==> config.mk <==
export PLATFORM = asap7
export DESIGN_NAME = uart_tx
export DESIGN_NICKNAME = d
export VERILOG_FILES = /design/src/rtl/uart_tx.sv
export SDC_FILE = /design/constraint.sdc
export NUM_CORES = 1
export LEC_CHECK = 0
export ABC_AREA = 1
export BUFFER_PORTS_ARGS = -buffer_cell BUFx2_ASAP7_75t_R
export CORE_ASPECT_RATIO = 1.1
export CORE_MARGIN = 2
export CORE_UTILIZATION = 50
export CORNER = TC
export DETAILED_ROUTE_END_ITERATION = 6
export PLACE_DENSITY = 0.69
export SLEW_MARGIN = 20
export SYNTH_ARGS = -nofsm -noshare
export SYNTH_HDL_FRONTEND = slang
export SYNTH_SLANG_ARGS = --single-unit
==> constraint.sdc <==
# times in ps, capacitances in fF
create_clock -name clk -period 380 [get_ports clk]
set_clock_uncertainty 15 [all_clocks]
set_input_delay 38 -clock clk [delete_from_list [all_inputs] [get_ports clk]]
set_output_delay 38 -clock clk [all_outputs]
set_load 5 [all_outputs]
==> src/rtl/uart_tx.sv <==
// 8N1 UART transmitter with a small byte FIFO in front of the serializer.
// Bytes go out LSB first; frames run back to back while the FIFO has data.
module uart_tx #(
    parameter int CLK_FREQ   = 50_000_000,
    parameter int BAUD       = 115200,
    parameter int FIFO_DEPTH = 4
) (
    input  logic                        clk,
    input  logic                        rst,
    input  logic [7:0]                  data,
    input  logic                        valid,
    output logic                        ready,
    output logic                        tx,
    output logic                        busy,
    output logic [$clog2(FIFO_DEPTH):0] fifo_count
);

    localparam int CLKS_PER_BIT = CLK_FREQ / BAUD;
    localparam int BW = (CLKS_PER_BIT > 1) ? $clog2(CLKS_PER_BIT) : 1;
    localparam int AW = $clog2(FIFO_DEPTH);

    localparam logic [BW-1:0] BAUD_LAST = BW'(CLKS_PER_BIT - 1);
    localparam logic [AW:0]   FULL      = (AW + 1)'(FIFO_DEPTH);

    typedef enum logic [1:0] {
        IDLE,
        START,
        DATA,
        STOP
    } state_t;

    state_t        state, state_n;
    logic [BW-1:0] baud_cnt, baud_n;
    logic [2:0]    bit_idx, bit_n;
    logic [7:0]    shift, shift_n;
    logic          tx_q, tx_n;

    logic [7:0]    mem [FIFO_DEPTH];
    logic [AW-1:0] wr_ptr, rd_ptr;
    logic [AW:0]   count;

    logic push, pop, has_data, baud_last;

    assign ready      = (count != FULL);
    assign push       = valid && ready;
    assign has_data   = (count != '0);
    assign baud_last  = (baud_cnt == BAUD_LAST);
    assign tx         = tx_q;
    assign busy       = (state != IDLE) || has_data;
    assign fifo_count = count;

    // Storage needs no reset; occupancy is tracked by count and pointers.
    always_ff @(posedge clk) begin
        if (push) begin
            mem[wr_ptr] <= data;
        end
    end

    always_ff @(posedge clk or negedge rst) begin
        if (!rst) begin
            wr_ptr <= '0;
            rd_ptr <= '0;
            count  <= '0;
        end else begin
            if (push) begin
                wr_ptr <= wr_ptr + AW'(1);
            end
            if (pop) begin
                rd_ptr <= rd_ptr + AW'(1);
            end
            unique case ({push, pop})
                2'b10:   count <= count + (AW + 1)'(1);
                2'b01:   count <= count - (AW + 1)'(1);
                default: count <= count;
            endcase
        end
    end

    always_ff @(posedge clk or negedge rst) begin
        if (!rst) begin
            state    <= IDLE;
            baud_cnt <= '0;
            bit_idx  <= '0;
            shift    <= '0;
            tx_q     <= 1'b1;
        end else begin
            state    <= state_n;
            baud_cnt <= baud_n;
            bit_idx  <= bit_n;
            shift    <= shift_n;
            tx_q     <= tx_n;
        end
    end

    always_comb begin
        state_n = state;
        baud_n  = baud_cnt;
        bit_n   = bit_idx;
        shift_n = shift;
        tx_n    = tx_q;
        pop     = 1'b0;
        unique case (state)
            IDLE: begin
                tx_n = 1'b1;
                if (has_data) begin
                    pop     = 1'b1;
                    shift_n = mem[rd_ptr];
                    baud_n  = '0;
                    state_n = START;
                    tx_n    = 1'b0;
                end
            end
            START: begin
                if (baud_last) begin
                    baud_n  = '0;
                    bit_n   = '0;
                    state_n = DATA;
                    tx_n    = shift[0];
                end else begin
                    baud_n = baud_cnt + BW'(1);
                end
            end
            DATA: begin
                if (baud_last) begin
                    baud_n = '0;
                    if (bit_idx == 3'd7) begin
                        state_n = STOP;
                        tx_n    = 1'b1;
                    end else begin
                        bit_n = bit_idx + 3'd1;
                        tx_n  = shift[bit_idx + 3'd1];
                    end
                end else begin
                    baud_n = baud_cnt + BW'(1);
                end
            end
            STOP: begin
                if (baud_last) begin
                    baud_n = '0;
                    // Chain straight into the next start bit when data waits.
                    if (has_data) begin
                        pop     = 1'b1;
                        shift_n = mem[rd_ptr];
                        state_n = START;
                        tx_n    = 1'b0;
                    end else begin
                        state_n = IDLE;
                        tx_n    = 1'b1;
                    end
                end else begin
                    baud_n = baud_cnt + BW'(1);
                end
            end
            default: begin
                state_n = IDLE;
                tx_n    = 1'b1;
            end
        endcase
    end

endmodule

==> impl_metrics.py, run 1 <==
metrics = {
    "clock_tree": {
        "htreeDepth": 3,
        "cts_made_buffers": 9,
        "insertion_delay_ps": 63,
        "clk_pin_slew_worst_paths_ps": 32,
        "cts_tree": "built",
        "cts_num_sinks": 62,
        "clk_root_buffer_cell": "BUFx2_ASAP7_75t_R",
        "clock_tree.buffer_depth": 2,
    },
    "placed_design": {
        "portBuffers": 16,
        "gp_congestion": 0.542,
        "hpwlAfterDp_um": 558,
    },
    "synth": {
        "synthesis.instances": 349,
        "post_synth_main_area_contributors": "DFFASRHQNx1_ASAP7_75t_R 24%, DFFHQNx1_ASAP7_75t_R 20%, AO21x1_ASAP7_75t_R 8.2%, NAND2x1_ASAP7_75t_R 8.1%, NOR2x1_ASAP7_75t_R 7.9%",
        "netlist_area_um2": 47.8,
        "post-synth-top-area-cell": "DFFASRHQNx1_ASAP7_75t_R",
        "yosys.area.top_type_share_pct": 23.8,
        "synth-seq-area-share_pct": 43.3,
        "yosys_register_bits": 62,
        "synthesis.area_per_instance_um2": 0.137,
        "yosys_cell_types": 32,
        "yosys_warnings": 1,
    },
    "detailed_routing": {
        "antenna_left": 0,
        "remaining_drc_errors": 0,
        "routed_wl_um": 785,
        "wire_per_inst_um": 1.56,
        "detail_route.iter0.violations": 48,
        "via_count": 2992,
        "first_pass_iters": 6,
        "vias_per_cell": 5.96,
    },
    "pwr": {
        "overall_power_after_layout_mw": 1.04,
        "power_per_cell_area_mw_per_mm2": 18900,
        "ir_worst_vdd_v": 0.00421,
        "static_leakage_nw": 38.2,
    },
    "setup_path": {
        "worst_setup_path_start_kind": "flip-flop",
        "cp_num_buf_inv": 2,
        "worst_setup_path_end_kind": "primary output",
        "timing.critical_path.arrival_ps": 290,
        "path_class": "reg -> out",
        "cp_cell_sequence": "AND2x2 > AND3x1 > INVx1 > BUFx2",
        "crit_path_max_fanout": 6,
        "cp.required_ps": 327,
        "critical_path.top_delay_family": "flip-flops",
        "timing.critical_path.slowest_cell_delay_ps": 81,
        "critical_path.slowest_cell": "DFFASRHQNx1_ASAP7_75t_R",
    },
    "sta": {
        "final_min_period_over_clock_period_pct": 90.2,
        "timing.slew.headroom_pct": 53.0,
        "tightest_slew_ps": 150,
        "setup_viol": 0,
        "grt_setup_unrepaired": "no",
        "report.final.hold_viol_count": 0,
        "drv_slew": 0,
        "highest_clock_rate_mhz": 2920,
        "setup_tns_ps": 0,
        "min_period_ps": 343,
    },
    "global_route": {
        "grt_pass1_vias": 2903,
        "globalRoute.busiestLayer": "M3",
        "grt.m2_usage_pct": 10.5,
        "grt_max_degree": 30,
        "grt_util_all_layers_pct": 5.15,
        "gr-usage-m3_pct": 11.3,
        "overflow": 0,
        "grt_first_pass_wirelength_um": 1310,
        "grt.m4_usage_pct": 1.32,
    },
    "floorplan": {
        "io_pins": 17,
        "initial_utilization_pct": 51.8,
        "core-area_um2": 92.2,
        "floorplan.die.height_um": 14.3,
        "die-area_um2": 190,
        "placement_rows": 37,
        "die_x_um": 13.3,
    },
    "outcome": {
        "outcome": "completed",
    },
    "cells_and_area": {
        "num_antenna_cells": 0,
        "synthToLayoutAreaGrowth_pct": 14.8,
        "drive_above_1_share_pct": 27.3,
        "design.final.nets": 434,
    },
    "run": {
        "max_cap_violations": 0,
    },
    "min_path": {
        "min-delay-path-class": "in -> reg",
    },
}
-- registers in the layout, summed over array words and instances, names as in the netlist --
| signal | cells |
|---|---|
| mem | 32 |
| baud_cnt | 9 |
| tx | 1 |
| state | 2 |
| shift | 8 |
| wr_ptr | 2 |
| fifo_count | 3 |
| rd_ptr | 2 |
| bit_idx | 3 |
-- timing repair --
| item | in CTS | in global routing |
|---|---|---|
| hold buffers | 28 | 0 |
| setup buffers | 0 | 0 |
| endpoints found under the hold margin | 62 | 0 |
| resized for setup | 0 | 0 |
-- report_power, final --
part,switching (mW),internal (mW),leakage [nW]
sequential,0.0704,0.321,12.2
clock,0.0733,0.0758,2.25
combinational,0.253,0.242,23.8
-- worst paths after layout --
kind	from	end	slack, ps	cells after the start
hold reg to reg	bit_idx[2]	bit_idx[2]	44	1
max in group asynchronous	rst	shift[2]	275	5
setup / recovery	state[0]	busy	37	4
hold / removal	valid	wr_ptr[0]	7	3
setup reg to reg	fifo_count[2]	mem[1][2]	55	6
min in group asynchronous	rst	tx	9	5
-- Yosys cell counts --
library cell,count
AND2x2_ASAP7_75t_R,10
AND2x4_ASAP7_75t_R,1
AND3x1_ASAP7_75t_R,8
AND4x1_ASAP7_75t_R,1
AO21x1_ASAP7_75t_R,45
AO21x2_ASAP7_75t_R,2
AO22x1_ASAP7_75t_R,1
AO32x1_ASAP7_75t_R,6
AOI211x1_ASAP7_75t_R,1
AOI21x1_ASAP7_75t_R,6
BUFx12f_ASAP7_75t_R,1
BUFx2_ASAP7_75t_R,5
BUFx4f_ASAP7_75t_R,3
BUFx6f_ASAP7_75t_R,5
DFFASRHQNx1_ASAP7_75t_R,30
DFFHQNx1_ASAP7_75t_R,32
INVx1_ASAP7_75t_R,36
INVx6_ASAP7_75t_R,1
INVx8_ASAP7_75t_R,1
NAND2x1_ASAP7_75t_R,44
NAND2x2_ASAP7_75t_R,3
NAND3x1_ASAP7_75t_R,7
NOR2x1_ASAP7_75t_R,43
NOR2x2_ASAP7_75t_R,1
NOR3x1_ASAP7_75t_R,3
OA21x2_ASAP7_75t_R,24
OAI21x1_ASAP7_75t_R,14
OAI22x1_ASAP7_75t_R,1
OR2x2_ASAP7_75t_R,1
OR3x1_ASAP7_75t_R,3
TIEHIx1_ASAP7_75t_R,1
XOR2x2_ASAP7_75t_R,9
-- per-layer routing --
metal / up-vias / share of wire [%] / wire length (µm)
M7: - / 0 / 0
M6: 0 / 0 / 0
M5: 0 / 2.3 / 18
M4: 22 / 5.6 / 44
M3: 103 / 54 / 424
M2: 1614 / 38 / 298
M1: 1253 / - / -
-- cell type report --
cell class,count,area (µm²)
timing repair buffer,48,3.56
tap,74,2.16
inverter,38,1.84
fill,506,37.4
tie,30,1.31
sequential,62,20.7
clock inverter,4,0.292
multi-input combinational,234,23.5
clock buffer,12,1.50
-- layout by cell type, fill, tap and decap left out, types with 2 or more instances in the layout --
cell type | synthesis | final
OR3x1_ASAP7_75t_R | 3 | 3
BUFx2_ASAP7_75t_R | 5 | 53
NAND3x1_ASAP7_75t_R | 7 | 7
AND3x1_ASAP7_75t_R | 8 | 8
INVx1_ASAP7_75t_R | 36 | 36
AO21x2_ASAP7_75t_R | 2 | 2
BUFx10_ASAP7_75t_R | 0 | 2
DFFHQNx1_ASAP7_75t_R | 32 | 32
AND2x2_ASAP7_75t_R | 10 | 10
XOR2x2_ASAP7_75t_R | 9 | 9
OAI21x1_ASAP7_75t_R | 14 | 14
BUFx3_ASAP7_75t_R | 0 | 4
NOR3x1_ASAP7_75t_R | 3 | 3
NAND2x1_ASAP7_75t_R | 44 | 44
DFFASRHQNx1_ASAP7_75t_R | 30 | 30
NOR2x1_ASAP7_75t_R | 43 | 43
AOI21x1_ASAP7_75t_R | 6 | 6
TIEHIx1_ASAP7_75t_R | 1 | 30
AO21x1_ASAP7_75t_R | 45 | 45
NAND2x2_ASAP7_75t_R | 3 | 3
AO32x1_ASAP7_75t_R | 6 | 6
OA21x2_ASAP7_75t_R | 24 | 24
INVx3_ASAP7_75t_R | 0 | 4
-- kinds of logic after synthesis --
logic type             after synthesis  share of synthesized area, %
AO/OA/AOI/OAI                      100                          21.1
XOR/XNOR                             9                          3.02
buffers and inverters               52                          7.42
flip-flops                          62                          43.3
other                                1                        0.0915
AND/OR/NAND/NOR                    125                          25.1
-- worst reg2reg max path, delay by kind of cell (launching register included) --
family	cells	stage delay [ps]
AO/OA/AOI/OAI	1	25
buffers and inverters	1	15
flip-flops	1	98
AND/OR/NAND/NOR	4	157
-- stage by stage --
step           instances  cell area (µm²)  setup WS, ps  util (%)  hold WS (ps)
4_1_cts              502             54.9          34.8      59.5          3.75
6_report             502             54.9          37.4      59.5          7.37
2_1_floorplan        378             49.0          70.9         -         -3.67
5_1_grt              502             54.9          22.6      59.5          2.65
3_5_place_dp         458             51.0          60.9      55.3          46.2
3_3_place_gp         458             51.0          65.0      55.3          45.7
Note: power is estimated with default switching activity, not from simulation.
==> inputs of run 2 (changes only) <==
- MAX_ROUTING_LAYER: not set -> M5
- RECOVER_POWER: not set -> 50
==> impl_metrics.py, run 2 (same netlist as run 1, synthesis figures left out) <==
metrics = {
    "detailed_routing": {
        "via_count": 2985,
        "detail_route.iter0.violations": 91,
        "remaining_drc_errors": 0,
        "antenna_left": 0,
        "first_pass_iters": 3,
        "vias_per_cell": 5.96,
        "routed_wl_um": 760,
        "wire_per_inst_um": 1.52,
    },
    "run": {
        "max_cap_violations": 0,
    },
    "cells_and_area": {
        "final_cell_mix": "54 x BUFx2_ASAP7_75t_R, 45 x NAND2x1_ASAP7_75t_R, 45 x AO21x1_ASAP7_75t_R",
        "synthToLayoutAreaGrowth_pct": 14.9,
        "drive_above_1_share_pct": 26.9,
        "multi_input_area_um2": 23.4,
        "summed_area_of_non_filler_cells_in_the_final_layout_um2": 54.9,
        "max_flop_register": "mem",
        "max_ffs_per_register": 32,
        "num_antenna_cells": 0,
        "mostFrequentLayoutCell": "BUFx2_ASAP7_75t_R",
        "reg_top3": "mem x32, baud_cnt x9, shift x8",
        "design.final.nets": 433,
        "fillers": 513,
        "post_layout_nonfiller_instances": 501,
        "seq_area_um2": 20.7,
    },
    "sta": {
        "setup_tns_ps": 0,
        "min_period_ps": 350,
        "setup_viol": 0,
        "final_min_period_over_clock_period_pct": 92.0,
        "timing.final.ws_setup_ps": 30.4,
        "drv_slew": 0,
        "report.final.hold_viol_count": 0,
        "highest_clock_rate_mhz": 2860,
        "grt_setup_unrepaired": "no",
        "tightest_slew_ps": 150,
        "timing.slew.headroom_pct": 53.0,
    },
    "setup_path": {
        "critical_path.slowest_cell": "DFFASRHQNx1_ASAP7_75t_R",
        "cp_cell_sequence": "AND2x2 > AND3x1 > INVx1 > BUFx2",
        "cp_num_buf_inv": 2,
        "worst_setup_path_end_kind": "primary output",
        "path_class": "reg -> out",
        "cp.required_ps": 327,
        "worst_flop_to_flop_path_startpoint": "fifo_count[0]",
        "crit_path_max_fanout": 6,
        "worstSetupStartpoint": "fifo_count[1]",
        "timing.critical_path.slowest_cell_delay_ps": 75,
        "critical_path.top_delay_family": "simple AND/OR/NAND/NOR gates",
        "worst_setup_path_start_kind": "flip-flop",
        "timing.critical_path.arrival_ps": 297,
    },
    "clock_tree": {
        "insertion_delay_ps": 63,
        "clock_tree.buffer_depth": 2,
        "cts_tree": "built",
        "cts_num_sinks": 62,
        "cts_setup_buffers": 0,
        "clk_pin_slew_worst_paths_ps": 34,
        "cts_made_buffers": 9,
        "htreeDepth": 3,
        "clk_root_buffer_cell": "BUFx2_ASAP7_75t_R",
    },
    "floorplan": {
        "io_pins": 17,
        "die-area_um2": 190,
        "placement_rows": 37,
        "die_x_um": 13.3,
        "initial_utilization_pct": 51.8,
        "floorplan.die.height_um": 14.3,
        "core-area_um2": 92.2,
    },
    "global_route": {
        "grt_max_degree": 30,
        "overflow": 0,
        "grt_pass1_vias": 2877,
        "grt_util_all_layers_pct": 6.60,
        "grt_first_pass_wirelength_um": 1290,
    },
    "placed_design": {
        "portBuffers": 16,
        "dpl_cell_area_um2": 51.0,
        "gp_congestion": 0.601,
        "post-place-ws_ps": 63.0,
        "dpl.cell_count": 458,
        "hpwlAfterDp_um": 549,
    },
    "pwr": {
        "p_switching_mw": 0.394,
        "seq_power_share_pct": 37.3,
        "overall_power_after_layout_mw": 1.05,
        "power.combinational.fraction_pct": 46.9,
        "relative_contribution_of_the_clock_network_to_total_power_pct": 15.8,
        "static_leakage_nw": 38.4,
        "power_per_cell_area_mw_per_mm2": 19100,
        "p_int_mw": 0.654,
        "ir_worst_vdd_v": 0.00492,
        "power.share.switching_pct": 37.6,
    },
    "outcome": {
        "outcome": "completed",
    },
    "min_path": {
        "min-delay-path-class": "in -> async",
    },
}
[run 2: changes by cell type in the layout (fill, tap and decap cells not counted), sizes merged]
| cell | before | now |
|---|---|---|
| INV | 42 | 41 |
[run 2: tightest hold or removal path: cells and delay by family]
family / cells / cell delay [ps]
buffers and inverters: 5 / 80
[run 2: power by group through the flow]
stage	Combinational (mW)	Sequential [mW]	Clock, mW
3_3_place_gp	0.488	0.400	0
3_5_place_dp	0.491	0.400	0
6_report	0.492	0.391	0.165
4_1_cts	0.497	0.392	0.168
2_1_floorplan	0.461	0.394	0
5_1_grt	0.519	0.397	0.174
[run 2: cell type report]
class | instances | area share (%)
Clock buffer | 13 | 3.29
Clock inverter | 3 | 0.399
Inverter | 38 | 3.35
Multi-Input combinational cell | 234 | 42.6
Sequential cell | 62 | 37.7
Tap cell | 74 | 3.93
Tie cell | 30 | 2.39
Timing Repair Buffer | 47 | 6.32
[run 2: timing repair]
| action | 4_1_cts | 5_1_grt |
|---|---|---|
| endpoints found under the hold margin | 62 | 1 |
| hold buffers | 26 | 1 |
| resized for setup | 0 | 0 |
[run 2: layer usage]
layer	track usage [%]	vias up	routed length [µm]
M3	10.7	94	398
M1	-	1251	-
M7	-	-	0
M5	1.81	0	21
M2	10.9	1618	304
M4	1.16	22	35
M6	-	0	0
[run 2: worst paths after layout]
kind	slack [ps]	to	depth (start not counted)
setup / recovery	30	busy	4
hold / removal	9	tx	5
setup reg to reg	34	mem[1][4]	6
hold reg to reg	45	bit_idx[2]	1
max in group asynchronous	276	rd_ptr[0]	5
min in group clk	14	mem[2][5]	4
[run 2: through the flow]
step / hold WS [ps] / utilization (%)
after floorplan: -3.67 / -
after global placement: 45.8 / 55.3
after detailed placement: 46.9 / 55.3
after CTS: 0.945 / 59.6
after global routing: 5.24 / 59.5
final: 8.98 / 59.5
